--- config.mk ---
export PLATFORM = asap7
export DESIGN_NAME = mem_lsu
export DESIGN_NICKNAME = d
export VERILOG_FILES = /design/src/rtl/mem_lsu.sv
export SDC_FILE = /design/constraint.sdc
export NUM_CORES = 1
export LEC_CHECK = 0
export BUFFER_PORTS_ARGS = -buffer_cell BUFx2_ASAP7_75t_R
export CAP_MARGIN = 10
export CORE_MARGIN = 1
export CORE_UTILIZATION = 55
export CORNER = TC
export CTS_CLUSTER_DIAMETER = 25
export CTS_CLUSTER_SIZE = 24
export DETAILED_ROUTE_END_ITERATION = 6
export GPL_ROUTABILITY_DRIVEN = 0
export MAX_ROUTING_LAYER = M5
export PLACE_DENSITY = 0.85
export SETUP_SLACK_MARGIN = 5.0
export SYNTH_ARGS = -nofsm -noshare
export SYNTH_HDL_FRONTEND = slang
export SYNTH_SLANG_ARGS = --single-unit
--- constraint.sdc ---
# times in ps, capacitances in fF
create_clock -name clk -period 323 [get_ports clk]
set_input_delay 64.6 -clock clk [delete_from_list [all_inputs] [get_ports clk]]
set_output_delay 64.6 -clock clk [all_outputs]
set_load 10 [all_outputs]
--- src/rtl/mem_lsu.sv ---
// mem_lsu: multi-cycle load/store unit between EX and WB.
// Takes one memory-stage op per in_valid/in_ready handshake. It drives a
// valid/ready data-memory bus with byte strobes and waits for the response.
// It then extends the load data and selects the register-file writeback value.
// Optional build macro MEM_LSU_MISALIGN_TRAP_EN: when defined, a misaligned
// load/store skips the bus and completes with out_misalign=1 and rf_wdata=0.
// When it is undefined, a misaligned access is silently aligned down.
module mem_lsu #(
    parameter int WIDTH  = 32,
    parameter int STRB_W = WIDTH / 8
) (
    input  logic              clk,
    input  logic              rst,
    input  logic              in_valid,
    output logic              in_ready,
    input  logic [WIDTH-1:0]  alu_result,
    input  logic [WIDTH-1:0]  pc_add4,
    input  logic [WIDTH-1:0]  rf_rs2,
    input  logic              dm_re,
    input  logic              dm_we,
    input  logic [1:0]        dm_size,
    input  logic              dm_unsigned,
    input  logic [1:0]        wb_sel,
    output logic              out_valid,
    input  logic              out_ready,
    output logic [WIDTH-1:0]  rf_wdata,
    output logic              out_misalign,
    output logic              dm_req_valid,
    input  logic              dm_req_ready,
    output logic [WIDTH-1:0]  dm_addr,
    output logic              dm_req_we,
    output logic [WIDTH-1:0]  dm_wdata,
    output logic [STRB_W-1:0] dm_wstrb,
    input  logic              dm_resp_valid,
    input  logic [WIDTH-1:0]  dm_rdata
);
    localparam int OFF_W = $clog2(STRB_W);

    typedef enum logic [1:0] {IDLE, REQ, WAIT, DONE} state_t;
    state_t state, state_nxt;

    logic              accept, is_mem, is_load, trap;
    logic [1:0]        size_eff;
    logic [OFF_W-1:0]  off_raw, size_mask, off_use;
    logic [7:0]        base_strb;
    logic [STRB_W-1:0] wstrb_c;
    logic [WIDTH-1:0]  wdata_c, direct_c, addr_al;

    // context of the accepted op, needed when the response arrives
    logic [OFF_W-1:0]  r_off;
    logic [1:0]        r_size;
    logic              r_uns, r_load_wb;
    logic [WIDTH-1:0]  r_direct;

    logic [WIDTH-1:0]  shifted, ld_mask, ld_ext;
    logic              ld_sign;

    assign in_ready     = (state == IDLE);
    assign dm_req_valid = (state == REQ);
    assign out_valid    = (state == DONE);
    assign accept       = in_valid && in_ready;

    // both strobes high is treated as a store
    assign is_mem   = dm_re | dm_we;
    assign is_load  = dm_re & ~dm_we;
    // a dword request on the 32-bit datapath behaves as a word
    assign size_eff = (WIDTH == 32 && dm_size == 2'd3) ? 2'd2 : dm_size;
    assign off_raw  = alu_result[OFF_W-1:0];
    assign addr_al  = {alu_result[WIDTH-1:OFF_W], {OFF_W{1'b0}}};

`ifdef MEM_LSU_MISALIGN_TRAP_EN
    assign trap    = is_mem && ((off_raw & size_mask) != '0);
    assign off_use = off_raw;
`else
    assign trap    = 1'b0;
    assign off_use = off_raw & ~size_mask;
`endif

    assign wstrb_c = STRB_W'(base_strb) << off_use;

    // per-size decode: alignment mask, strobe pattern, replicated store data, direct result
    always_comb begin
        size_mask = '0;
        base_strb = 8'h01;
        wdata_c   = {STRB_W{rf_rs2[7:0]}};
        case (size_eff)
            2'd1: begin
                size_mask = OFF_W'(1);
                base_strb = 8'h03;
                wdata_c   = {(STRB_W/2){rf_rs2[15:0]}};
            end
            2'd2: begin
                size_mask = OFF_W'(3);
                base_strb = 8'h0F;
                wdata_c   = {(STRB_W/4){rf_rs2[31:0]}};
            end
            2'd3: begin
                size_mask = OFF_W'(7);
                base_strb = 8'hFF;
                wdata_c   = rf_rs2;
            end
            default: ;
        endcase
        case (wb_sel)
            2'd0:    direct_c = alu_result;
            2'd2:    direct_c = pc_add4;
            default: direct_c = '0;
        endcase
    end

    // load lane extraction and sign/zero extension from the registered context
    always_comb begin
        shifted = dm_rdata >> {r_off, 3'b000};
        ld_mask = '1;
        ld_sign = 1'b0;
        case (r_size)
            2'd0: begin ld_mask = WIDTH'(64'hFF);        ld_sign = shifted[7];  end
            2'd1: begin ld_mask = WIDTH'(64'hFFFF);      ld_sign = shifted[15]; end
            2'd2: begin ld_mask = WIDTH'(64'hFFFF_FFFF); ld_sign = shifted[31]; end
            default: ;
        endcase
        ld_ext = (shifted & ld_mask) | ((!r_uns && ld_sign) ? ~ld_mask : '0);
    end

    // state register
    always_ff @(posedge clk) begin
        if (!rst) state <= IDLE;
        else      state <= state_nxt;
    end

    // next-state: bus-less ops skip straight to DONE
    always_comb begin
        state_nxt = state;
        case (state)
            IDLE: if (accept) state_nxt = (!is_mem || trap) ? DONE : REQ;
            REQ:  if (dm_req_ready) state_nxt = WAIT;
            WAIT: if (dm_resp_valid) state_nxt = DONE;
            DONE: if (out_ready) state_nxt = IDLE;
            default: state_nxt = IDLE;
        endcase
    end

    // datapath: capture the op on accept, the result on the response
    always_ff @(posedge clk) begin
        if (!rst) begin
            dm_addr      <= '0;
            dm_wdata     <= '0;
            dm_wstrb     <= '0;
            dm_req_we    <= 1'b0;
            rf_wdata     <= '0;
            out_misalign <= 1'b0;
            r_off        <= '0;
            r_size       <= '0;
            r_uns        <= 1'b0;
            r_load_wb    <= 1'b0;
            r_direct     <= '0;
        end else begin
            if (accept) begin
                r_off        <= off_use;
                r_size       <= size_eff;
                r_uns        <= dm_unsigned;
                r_load_wb    <= is_load && (wb_sel == 2'd1);
                r_direct     <= direct_c;
                out_misalign <= trap;
                if (!is_mem || trap) rf_wdata <= trap ? '0 : direct_c;
                if (is_mem && !trap) begin
                    dm_addr   <= addr_al;
                    dm_req_we <= dm_we;
                    dm_wdata  <= dm_we ? wdata_c : '0;
                    dm_wstrb  <= dm_we ? wstrb_c : '0;
                end
            end
            if (state == WAIT && dm_resp_valid)
                rf_wdata <= r_load_wb ? ld_ext : r_direct;
        end
    end
endmodule

==> tab_implementation.tex, run 1 <==
\begin{tabular}{lr}
\hline
Metric & Value \\
\hline
\multicolumn{2}{l}{\textbf{Status}} \\
\quad Run status & complete, no violations \\
\multicolumn{2}{l}{\textbf{Worst setup path}} \\
\quad Slowest cell on the critical path & DFFHQNx2 \\
\quad CP Launch Type & flip-flop \\
\quad Worst reg2reg path startpoint & state[1] \\
\quad Setup slack of the most critical reg-to-reg path & approximately 25 ps \\
\quad Path depth of the worst reg2reg path & 5 \\
\quad WP data arrival & about 240 ps \\
\quad Reg-to-Reg End & dm\_wdata[4] \\
\quad Critical Path, Cell by Cell & INVx2 -> AND2x2 -> BUFx2 \\
\quad Critical path data required time & about 260 ps \\
\quad Worst Setup End Kind & primary output \\
\quad WS Path Type & flip-flop to primary output \\
\quad Largest driver fanout on the critical path & 6 \\
\quad Category of cells accounting for the largest share of critical-path delay & flip-flops \\
\quad CP peak stage delay & about 69 ps \\
\quad Number of buffer and inverter stages on the critical path & 2 \\
\multicolumn{2}{l}{\textbf{CTS}} \\
\quad Maximum buffer depth of the clock tree & 2 \\
\quad Num Clock Sinks & 139 \\
\quad CTS H-tree lvls & 4 \\
\quad Clock Pin Slew Worst Setup and Hold Paths & $\sim$15 ps \\
\quad CTS tree & built \\
\quad Clock latency of the later-clocked register in the worst-skew pair & between 80 and 90 ps \\
\quad Number of buffers added by the clock tree synthesis step & 17 \\
\quad CTS Hold Bufs & 0 \\
\quad Clock root buffer & BUFx4 \\
\multicolumn{2}{l}{\textbf{Yosys}} \\
\quad Mean instance size in the synthesized netlist & 0.1213 sq um \\
\quad Most frequent cells after synthesis & DFFHQNx1 (139), AND2x2 (134), INVx1 (134) \\
\quad Post-synth design cell area & 124.8 sq um \\
\quad Synth area leaders & DFFHQNx1 (32\%), AND2x2 (9.4\%), OA211x2 (8.5\%) \\
\quad Leading cell type by number of instances after synthesis & DFFHQNx1 \\
\quad Cell type with the highest aggregate area in the netlist & DFFHQNx1 \\
\quad Primary FF master, synth & DFFHQNx1 \\
\quad Number of unique standard cell types used by synthesis & 37 \\
\quad Area share of the leading cell type in the synthesized netlist & 32.47\% \\
\quad Number of warning messages in the yosys log & 1 \\
\quad Part of the Yosys area used for sequential elements & about a third \\
\quad Count of state elements after synthesis & between 100 and 150 \\
\quad Share of async-settable or async-resettable flops after synthesis & 0\% \\
\quad Number of instances in the synthesized netlist & about 1000 \\
\multicolumn{2}{l}{\textbf{Drt}} \\
\quad Routed M4 length & 547 microns \\
\quad Average wire per standard cell & about 2.4 microns \\
\quad Via count & approximately 11000 \\
\quad Post-detailed-routing wire length & between 3000 and 4000 microns \\
\quad DRC violations left & 0 \\
\quad Final antenna-violating net count & 0 \\
\quad Detailed-routing iteration count for the pre-antenna-repair pass & 4 \\
\quad Routed length on M3 & 1387 microns \\
\quad Length of routed wiring on M2 & 1215 microns \\
\quad Routed vias/inst & between 7 and 8 \\
\quad Detailed router's first-iteration violation count & around 360 \\
\multicolumn{2}{l}{\textbf{Timing}} \\
\quad Min Clock Period, post-route & roughly 300 ps \\
\quad Max Clk Rate & 3304 MHz \\
\quad Setup TNS & 0 ps \\
\quad Number of failing setup endpoints in the final timing report & 0 \\
\quad Actual slew at the worst max-slew pin & $\sim$170 ps \\
\quad Final cycle utilization of the critical path & between 90\% and 100\% \\
\quad Setup repair after global routing missed its margin & false \\
\quad Post-route clock skew & 4.447 ps \\
\quad Final max-slew violation count & 0 \\
\quad Worst slew margin relative to its limit & 45.39\% \\
\quad Count of endpoints failing hold in the final timing report & 0 \\
\multicolumn{2}{l}{\textbf{Placement}} \\
\quad Half-perimeter wire length after detailed placement & $\sim$2500 microns \\
\quad IO buf count & around 240 \\
\multicolumn{2}{l}{\textbf{Worst hold path}} \\
\quad Hold-critical path endpoint & r\_uns \\
\quad Instance count along the most critical hold path & 2 \\
\quad Class of the tightest hold or removal check & primary input to flip-flop \\
\quad Worst Hold Launch & dm\_unsigned \\
\multicolumn{2}{l}{\textbf{Finish}} \\
\quad Area of combinational cells with multiple inputs & around 70 sq um \\
\quad Sequential cell area & approximately 40 sq um \\
\quad Count of inserted antenna diode cells & 0 \\
\quad NumNets Final & between 1000 and 1500 \\
\quad Fill count & 1156 \\
\quad Share of post-route cells with drive strength above 1 & roughly half \\
\quad Final standard cell utilization of the core & about two thirds \\
\quad Synth-to-Final Area Change & 17.43\% \\
\multicolumn{2}{l}{\textbf{GRT}} \\
\quad Global-route wire length before repair & $\sim$5000 microns \\
\quad Overall global routing resource usage & 17.67\% \\
\quad Residual overflow from global routing & 0 \\
\quad Maximum number of pins on one net before global-route repair & between 100 and 150 \\
\quad Via count of the first global-routing pass & between 9000 and 10000 \\
\multicolumn{2}{l}{\textbf{Floorplanning}} \\
\quad Core outline area & around 220 sq um \\
\quad DIE HEIGHT & approximately 17 microns \\
\quad Die width & 17.07 microns \\
\quad Cell Rows & 55 \\
\quad Effective utilization at floorplan & 56.00\% \\
\quad Number of top-level pins & 246 \\
\quad Die footprint & 291.2 sq um \\
\multicolumn{2}{l}{\textbf{Job}} \\
\quad \# Max-Cap Violations & 0 \\
\multicolumn{2}{l}{\textbf{Power}} \\
\quad Ratio of total power to cell area & between 10000 and 15000 mW/mm\^{}2 \\
\quad Worst supply voltage drop on vdd & 5.016 mV \\
\quad Reported leakage power & 131.9 nW \\
\hline
\end{tabular}
[logic make-up after synthesis]
family                 share of synthesized area, %
AOI/OAI and AO/OA                             35.62
buffers and inverters                         11.22
and+or+nand+nor                               20.66
DFF                                           32.47
other                                       0.03503
[worst register-to-register path, stage delays in order (launching register included)]
cell,delay (ps)
DFFHQNx1,74
AND2x2,37
NAND2x1,26
OR2x2,71
AO32x1,56
AND2x2,21
[worst max path at each step]
stage | start | to | depth (start not counted)
after CTS | state[0] | dm_req_valid | 3
after floorplan | state[0] | dm_addr[10] | 7
final | state[0] | dm_req_valid | 3
after global routing | state[0] | dm_req_valid | 3
after global placement | in_valid | rf_wdata[14] | 7
after detailed placement | in_valid | rf_wdata[12] | 7
[repair_timing]
| action | CTS | global route |
|---|---|---|
| gates resized for setup | 1 | 1 |
| setup endpoints to repair | 1 | 1 |
| setup buffers | 0 | 1 |
| endpoints found under the hold margin | 0 | 0 |
| gates cloned | 0 | 0 |
[layout by cell type, fill, tap and decap left out, types with 18 or more instances in the layout]
cell and n:
OA21x2 48, AOI211x1 32, INVx1 132, BUFx2 244
NAND2x1 24, AO21x1 101, AO32x1 40, AND2x2 134
OA211x2 91, BUFx3 18, DFFHQNx1 138, AOI21x1 29
OR3x1 62
[power by group]
part	total, mW	internal, mW	switching [mW]
clock network	0.529	0.318	0.211
logic	0.544	0.216	0.329
registers	0.605	0.581	0.0237
[metal layers]
metal	part of all wire, %	vias up	global-route usage [%]
M6	0	0	-
M5	4.3	0	3.745
M2	37	5487	33.93
M7	0	-	-
M3	42	990	23.46
M4	17	153	6.004
M1	-	3984	-
[through the flow]
step / cell area [sq um] / cells / setup slack (ps) / hold slack (ps) / total power [mW]
after global routing: 146.6 / 1346 / 9.189 / 8.795 / 1.714
final: 146.6 / 1346 / 20.34 / 13.79 / 1.679
after floorplan: 124.9 / 1031 / 50.48 / 56.22 / 1.057
after global placement: 141.1 / 1314 / 28.96 / 58.27 / 1.155
after CTS: 146.5 / 1345 / 8.412 / 12.64 / 1.675
after detailed placement: 141.1 / 1314 / 25.17 / 58.36 / 1.158
[cell type report]
type | count | share of cell area (%)
inverter | 137 | 4.147
clock buffer | 24 | 3.292
timing repair buffer | 272 | 14.30
clock inverter | 7 | 0.4077
tie | 3 | 0.08950
tap | 110 | 2.188
sequential | 139 | 27.66
multi-input combinational | 654 | 47.92
[flip-flops by register name, indices dropped and copies added (netlist names)]
register,flops
rf_wdata,32
dm_addr,30
r_load_wb,1
r_direct,32
dm_wstrb,4
r_off,2
dm_wdata,32
state,2
r_size,2
r_uns,1
dm_req_we,1
Note: power is estimated with default switching activity, not from simulation.
==> run 2, diff against run 1 <==
==> constraint.sdc (replaced) <==
# times in ps, capacitances in fF
create_clock -name clk -period 320 [get_ports clk]
set_input_delay 64 -clock clk [delete_from_list [all_inputs] [get_ports clk]]
set_output_delay 64 -clock clk [all_outputs]
set_load 10 [all_outputs]
==> run 2 against run 1 <==
Net effect: sequential share of layout area is 0.12 points higher; register-to-register slack worse by 11 ps; critical path depth stayed put; die area stayed put; final cell count is 0.22% lower; clock skew hardly changed; clock power is 4% lower; global-route usage is 0.29 points lower; critical endpoint unchanged; highest routed layer unchanged.
==> tab_implementation.tex, run 2 (synthesis results as in run 1) <==
\begin{tabular}{lr}
\hline
Metric & Value \\
\hline
\multicolumn{2}{l}{\textbf{Finish}} \\
\quad NumNets Final & 1362 (-0.22\%) \\
\quad Fill count & 1118 (-3.3\%) \\
\quad Synth-to-Final Area Change & 16.94\% \\
\quad Share of post-route cells with drive strength above 1 & 49.07\% (-0.12 points) \\
\quad Count of inserted antenna diode cells & 0 (unchanged) \\
\quad Registers with the highest flip-flop counts & dm\_wdata x32, r\_direct x32, rf\_wdata x32 \\
\quad Most common library cell in the layout ignoring fill and taps & BUFx2 \\
\quad Final standard cell utilization of the core & 65.49\% (-0.27 points) \\
\quad Post-Layout Cell Count & 1343 (-0.22\%) \\
\quad Leading cell types in the layout, fill and taps excluded & BUFx2 (242), DFFHQNx1 (138), AND2x2 (134), INVx1 (132), AO21x1 (101) \\
\multicolumn{2}{l}{\textbf{Worst setup path}} \\
\quad Reg-to-Reg End & rf\_wdata[20] \\
\quad Slowest cell on the critical path & DFFHQNx1 \\
\quad Worst Setup End Kind & primary output \\
\quad Critical path data required time & 256 ps (-2 ps) \\
\quad Number of buffer and inverter stages on the critical path & 2 (unchanged) \\
\quad WS Path Type & flip-flop to primary output \\
\quad Critical Path, Cell by Cell & INVx2 -> AND2x2 -> BUFx2 \\
\quad Path depth of the worst reg2reg path & 6 (+1) \\
\quad Setup slack of the most critical reg-to-reg path & 14 ps (-11 ps) \\
\quad Worst reg2reg path startpoint & state[1] \\
\quad CP peak stage delay & 69 ps (about the same) \\
\quad WP data arrival & 242 ps (+4 ps) \\
\quad CP Launch Type & flip-flop \\
\quad Largest driver fanout on the critical path & 6 (unchanged) \\
\quad Category of cells accounting for the largest share of critical-path delay & flip-flops \\
\multicolumn{2}{l}{\textbf{Worst hold path}} \\
\quad Instance count along the most critical hold path & 2 (unchanged) \\
\quad Class of the tightest hold or removal check & primary input to flip-flop \\
\quad Worst Hold Launch & dm\_unsigned \\
\quad Hold-critical path endpoint & r\_uns \\
\multicolumn{2}{l}{\textbf{GRT}} \\
\quad Via count of the first global-routing pass & 9555 (+0.56\%) \\
\quad Overall global routing resource usage & 17.38\% (-0.29 points) \\
\quad Global-route wire length before repair & 4936 microns (-1.3\%) \\
\quad Residual overflow from global routing & 0 (unchanged) \\
\quad Maximum number of pins on one net before global-route repair & 110 (unchanged) \\
\multicolumn{2}{l}{\textbf{CTS}} \\
\quad Num Clock Sinks & 139 (unchanged) \\
\quad CTS Hold Bufs & 0 (unchanged) \\
\quad CTS H-tree lvls & 4 (unchanged) \\
\quad CTS tree & built \\
\quad \# Post-CTS Setup Buffers & 0 (unchanged) \\
\quad Clock latency of the later-clocked register in the worst-skew pair & 83 ps (about the same) \\
\quad Number of buffers added by the clock tree synthesis step & 17 (unchanged) \\
\quad Maximum buffer depth of the clock tree & 2 (unchanged) \\
\quad Clock root buffer & BUFx4 \\
\quad Clock Pin Slew Worst Setup and Hold Paths & 15 ps (about the same) \\
\multicolumn{2}{l}{\textbf{Power}} \\
\quad Reported leakage power & 131.0 nW (-0.69\%) \\
\quad Worst supply voltage drop on vdd & 4.222 mV (-16\%) \\
\quad Ratio of total power to cell area & 11410 mW/mm\^{}2 (-0.35\%) \\
\multicolumn{2}{l}{\textbf{Drt}} \\
\quad Detailed-routing iteration count for the pre-antenna-repair pass & 4 (unchanged) \\
\quad Post-detailed-routing wire length & 3245 microns (-1.5\%) \\
\quad Routed vias/inst & 7.859 (-0.34\%) \\
\quad Via count & 10550 (-0.57\%) \\
\quad Average wire per standard cell & 2.416 microns (-1.3\%) \\
\quad Detailed router's first-iteration violation count & 302 (-15\%) \\
\quad DRC violations left & 0 (unchanged) \\
\quad Final antenna-violating net count & 0 (unchanged) \\
\multicolumn{2}{l}{\textbf{Floorplanning}} \\
\quad Core outline area & 222.9 sq um (unchanged) \\
\quad Number of top-level pins & 246 (unchanged) \\
\quad Effective utilization at floorplan & 56.00\% (unchanged) \\
\quad Die footprint & 291.2 sq um (unchanged) \\
\quad Die width & 17.07 microns (unchanged) \\
\quad Cell Rows & 55 (unchanged) \\
\quad DIE HEIGHT & 17.07 microns (unchanged) \\
\multicolumn{2}{l}{\textbf{Timing}} \\
\quad Actual slew at the worst max-slew pin & 168.5 ps (-6.251 ps) \\
\quad Setup repair after global routing missed its margin & false \\
\quad Count of endpoints failing hold in the final timing report & 0 (unchanged) \\
\quad Worst slew margin relative to its limit & 47.35\% (+2.0 points) \\
\quad Final cycle utilization of the critical path & a little over nine tenths \\
\quad Final Worst Setup Slack & 14.24 ps (-6.092 ps) \\
\quad Number of failing setup endpoints in the final timing report & 0 (unchanged) \\
\quad Setup TNS & 0 ps (unchanged) \\
\quad Max Clk Rate & approximately 3300 MHz \\
\quad Post-route clock skew & 4.421 ps (-0.02629 ps) \\
\quad Min Clock Period, post-route & 305.8 ps \\
\quad Final max-slew violation count & 0 (unchanged) \\
\multicolumn{2}{l}{\textbf{Placement}} \\
\quad Half-perimeter wire length after detailed placement & 2426 microns (-2.4\%) \\
\quad Post-Place Setup Slack & 10.74 ps (-14.43 ps) \\
\quad IO buf count & 242 (unchanged) \\
\quad Cell count after placement & 1312 (-0.15\%) \\
\multicolumn{2}{l}{\textbf{Status}} \\
\quad Run status & complete, no violations \\
\multicolumn{2}{l}{\textbf{Job}} \\
\quad \# Max-Cap Violations & 0 (unchanged) \\
\hline
\end{tabular}
run 2: layout make-up:
class / instances / area [sq um] / share of cell area [%]
Tie cell: 3 / 0.1312 / 0.08987
Sequential cell: 139 / 40.55 / 27.77
Multi-Input combinational cell: 654 / 70.26 / 48.12
Tap cell: 110 / 3.208 / 2.197
Clock inverter: 9 / 0.6853 / 0.4693
Clock buffer: 22 / 4.447 / 3.046
Timing Repair Buffer: 269 / 20.65 / 14.14
Inverter: 137 / 6.080 / 4.164
run 2: per-layer routing:
metal  global-route usage [%]  wire, microns  vias to the layer above
M3                      22.65           1345                      969
M6                          -              0                        0
M5                      4.169            152                        0
M2                      33.85           1219                     5463
M4                      5.471            527                      144
M7                          -              0                        -
M1                          -              -                     3978
run 2: what timing repair did:
action,CTS,global route
endpoints found under the hold margin,0,0
setup endpoints to repair,1,16
resized for setup,1,1
run 2: worst max-delay path by stage:
stage	start	slack [ps]	depth (start not counted)	endpoint
after floorplan	state[0]	47	7	dm_addr[10]
after global placement	state[1]	18	6	rf_wdata[30]
after detailed placement	state[1]	11	6	rf_wdata[29]
after CTS	state[1]	11	6	rf_wdata[29]
after global routing	state[1]	5	6	rf_wdata[20]
final	state[0]	14	3	dm_req_valid
run 2: worst register-to-register path: stages (launching register included):
cell	delay (ps)
DFFHQNx2	76
INVx2	32
AO22x2	47
NAND2x2	32
BUFx3	42
OR3x1	34
OA211x2	36
run 2: power breakdown:
group	internal [mW]	switching, mW
combinational	0.216	0.331
sequential	0.587	0.0235
clock	0.298	0.211
total	1.10	0.566
run 2: per-stage QoR:
stage                     hold WS [ps]  cell area [sq um]  total power [mW]
after floorplan                  56.22              124.9             1.067
after global placement           58.06              140.8             1.164
after detailed placement         58.02              140.8             1.167
after CTS                        12.37              146.0             1.664
after global routing             10.13              146.0             1.702
final                            13.64              146.0             1.666
==> run 3, diff against run 2 <==
--- a/config.mk
+++ b/config.mk
@@ -6,17 +6,17 @@
 export NUM_CORES = 1
 export LEC_CHECK = 0
 export BUFFER_PORTS_ARGS = -buffer_cell BUFx2_ASAP7_75t_R
-export CAP_MARGIN = 10
 export CORE_MARGIN = 1
-export CORE_UTILIZATION = 55
+export CORE_UTILIZATION = 59
 export CORNER = TC
 export CTS_CLUSTER_DIAMETER = 25
 export CTS_CLUSTER_SIZE = 24
 export DETAILED_ROUTE_END_ITERATION = 6
 export GPL_ROUTABILITY_DRIVEN = 0
 export MAX_ROUTING_LAYER = M5
-export PLACE_DENSITY = 0.85
+export PLACE_DENSITY = 0.9
 export SETUP_SLACK_MARGIN = 5.0
+export SKIP_CTS_REPAIR_TIMING = 1
 export SYNTH_ARGS = -nofsm -noshare
 export SYNTH_HDL_FRONTEND = slang
 export SYNTH_SLANG_ARGS = --single-unit
==> constraint.sdc (replaced) <==
# times in ps, capacitances in fF
create_clock -name clk -period 390 [get_ports clk]
set_input_delay 78 -clock clk [delete_from_list [all_inputs] [get_ports clk]]
set_output_delay 78 -clock clk [all_outputs]
set_load 10 [all_outputs]
==> run 3 against run 2 <==
Net effect: clock skew is 3.7 ps higher; register-to-register slack gained 35 ps; cell area is 0.18% higher; non-clock buffer count decreased by 10; sequential cell count is the same; critical endpoint unchanged; sequential power is 18% lower; via count hardly changed; clock power grew 1%; critical path depth unchanged.
==> tab_implementation.tex, run 3 (synthesis results as in run 1) <==
\begin{tabular}{lr}
\hline
Metric & Value \\
\hline
\multicolumn{2}{l}{\textbf{Worst setup path}} \\
\quad Critical Path, Cell by Cell & INVx1 -> AND2x2 -> BUFx2 \\
\quad Critical path data required time & 312 ps (+56 ps) \\
\quad CP Launch Type & flip-flop \\
\quad Worst Setup End Kind & primary output \\
\quad Largest driver fanout on the critical path & 7 (+1) \\
\quad CP peak stage delay & 73 ps (+4 ps) \\
\quad Slowest cell on the critical path & DFFHQNx1 \\
\quad WS Path Type & flip-flop to primary output \\
\quad Number of buffer and inverter stages on the critical path & 2 (unchanged) \\
\quad Category of cells accounting for the largest share of critical-path delay & buffers and inverters \\
\quad WP data arrival & 265 ps (+23 ps) \\
\multicolumn{2}{l}{\textbf{Drt}} \\
\quad Routed length on M3 & 1379 microns (+2.5\%) \\
\quad Detailed router's first-iteration violation count & 374 (+24\%) \\
\quad Length of routed wiring on M2 & 1136 microns (-6.8\%) \\
\quad Routed M4 length & 518 microns (-1.7\%) \\
\quad Via count & 10550 (-0.085\%) \\
\quad Average wire per standard cell & 2.384 microns (-1.3\%) \\
\quad Post-detailed-routing wire length & 3171 microns (-2.3\%) \\
\quad Final antenna-violating net count & 0 (unchanged) \\
\quad DRC violations left & 0 (unchanged) \\
\quad Detailed-routing iteration count for the pre-antenna-repair pass & 4 (unchanged) \\
\quad Routed vias/inst & 7.929 (+0.89\%) \\
\multicolumn{2}{l}{\textbf{Timing}} \\
\quad Setup TNS & 0 ps (unchanged) \\
\quad Worst slew margin relative to its limit & 39.30\% (-8.1 points) \\
\quad Post-route clock skew & 8.081 ps (+3.660 ps) \\
\quad Actual slew at the worst max-slew pin & 194.3 ps (+25.77 ps) \\
\quad Final Worst Setup Slack & 46.80 ps (+32.56 ps) \\
\quad Final cycle utilization of the critical path & between 80\% and 90\% \\
\quad Final max-slew violation count & 0 (unchanged) \\
\quad Max Clk Rate & approximately 2900 MHz \\
\quad Min Clock Period, post-route & about 340 ps \\
\quad Number of failing setup endpoints in the final timing report & 0 (unchanged) \\
\quad Setup repair after global routing missed its margin & false \\
\quad Count of endpoints failing hold in the final timing report & 0 (unchanged) \\
\quad WHS & 26.02 ps (+12.38 ps) \\
\multicolumn{2}{l}{\textbf{CTS}} \\
\quad Clock root buffer & BUFx4 \\
\quad CTS tree & built \\
\quad Number of buffers added by the clock tree synthesis step & 17 (unchanged) \\
\quad Num Clock Sinks & 139 (unchanged) \\
\quad Clock latency of the later-clocked register in the worst-skew pair & 86 ps (+3 ps) \\
\quad CTS H-tree lvls & 4 (unchanged) \\
\quad Clock Pin Slew Worst Setup and Hold Paths & 16 ps (about the same) \\
\quad Maximum buffer depth of the clock tree & 2 (unchanged) \\
\multicolumn{2}{l}{\textbf{Floorplanning}} \\
\quad DIE HEIGHT & 16.55 microns (-3.0\%) \\
\quad Cell Rows & 53 (-3.6\%) \\
\quad Die width & 16.55 microns (-3.0\%) \\
\quad Number of top-level pins & 246 (unchanged) \\
\quad Die footprint & 273.8 sq um (-6.0\%) \\
\quad Core outline area & 207.1 sq um (-7.1\%) \\
\quad Effective utilization at floorplan & 60.29\% (+4.3 points) \\
\multicolumn{2}{l}{\textbf{GRT}} \\
\quad Maximum number of pins on one net before global-route repair & 110 (unchanged) \\
\quad Residual overflow from global routing & 0 (unchanged) \\
\quad Global-route wire length before repair & 4857 microns (-1.6\%) \\
\quad Overall global routing resource usage & 17.59\% (+0.21 points) \\
\quad Via count of the first global-routing pass & 9397 (-1.7\%) \\
\multicolumn{2}{l}{\textbf{Finish}} \\
\quad Synth-to-Final Area Change & 17.16\% \\
\quad Leading cell types in the layout, fill and taps excluded & BUFx2 (242), DFFHQNx1 (139), AND2x2 (134), INVx1 (133), AO21x1 (101) \\
\quad Most common library cell in the layout ignoring fill and taps & BUFx2 \\
\quad Area of all placed cells without fillers & 146.3 sq um (+0.18\%) \\
\quad Post-Layout Cell Count & 1330 (-0.97\%) \\
\quad Registers with the highest flip-flop counts & dm\_wdata x32, r\_direct x32, rf\_wdata x32 \\
\quad NumNets Final & 1352 (-0.73\%) \\
\quad Final standard cell utilization of the core & 70.63\% (+5.1 points) \\
\quad Share of post-route cells with drive strength above 1 & 48.53\% (-0.54 points) \\
\quad Count of inserted antenna diode cells & 0 (unchanged) \\
\multicolumn{2}{l}{\textbf{Power}} \\
\quad Share of power burned in combinational logic & 30.3\% (-2.5 points) \\
\quad Switching part of the total & 32.38\% (-1.6 points) \\
\quad Part of the power in the clock network & 35.3\% (+4.7 points) \\
\quad Share of power burned in registers & 34.4\% (-2.2 points) \\
\quad Net switching power of the design & 0.4717 mW (-17\%) \\
\quad Reported leakage power & 131.1 nW (+0.12\%) \\
\quad Internal power consumption & 0.9850 mW (-10\%) \\
\quad Worst supply voltage drop on vdd & 3.994 mV (-5.4\%) \\
\quad Post-layout total power & 1.457 mW (-13\%) \\
\quad Ratio of total power to cell area & 9960 mW/mm\^{}2 (-13\%) \\
\multicolumn{2}{l}{\textbf{Placement}} \\
\quad Cell area after placement & 139.5 sq um (-0.95\%) \\
\quad Half-perimeter wire length after detailed placement & 2370 microns (-2.3\%) \\
\quad IO buf count & 242 (unchanged) \\
\quad Post-Place Setup Slack & 56.30 ps (+45.56 ps) \\
\quad Cell count after placement & 1298 (-1.1\%) \\
\multicolumn{2}{l}{\textbf{Status}} \\
\quad Run status & complete, no violations \\
\multicolumn{2}{l}{\textbf{Job}} \\
\quad \# Max-Cap Violations & 0 (unchanged) \\
\multicolumn{2}{l}{\textbf{Worst hold path}} \\
\quad Class of the tightest hold or removal check & primary input to flip-flop \\
\hline
\end{tabular}
run 3: path summary, 6_finish.rpt:
kind / from / endpoint / slack [ps] / cells after the start
hold / removal: dm_unsigned / r_uns / 26 / 2
setup reg to reg: state[1] / rf_wdata[19] / 49 / 6
setup / recovery: state[0] / dm_req_valid / 47 / 3
hold reg to reg: r_direct[8] / r_direct[8] / 61 / 1
run 3: area by class of cell:
class	count	area (sq um)
clock buffers	26	5.963
clock inverters	6	0.8019
fillers	1018	60.83
inverters	137	6.065
multi-input cells	654	70.26
flip-flops and latches	139	40.53
well taps	106	3.091
tie cells	3	0.1312
repair buffers	259	19.42
run 3: per-layer routing:
| layer | up-vias | share of wire, % | global-route usage [%] |
|---|---|---|---|
| M7 | - | 0 | - |
| M6 | 0 | 0 | - |
| M5 | 0 | 4.3 | 4.311 |
| M4 | 158 | 16 | 6.035 |
| M3 | 996 | 43 | 23.72 |
| M2 | 5432 | 36 | 32.72 |
| M1 | 3959 | - | - |
run 3: power by group through the flow:
stage	sequential, mW	clock (mW)	combinational (mW)
finish	0.501	0.514	0.442
global route	0.502	0.528	0.455
CTS	0.501	0.514	0.438
detailed placement	0.514	0	0.436
global placement	0.514	0	0.434
floorplan	0.509	0	0.367
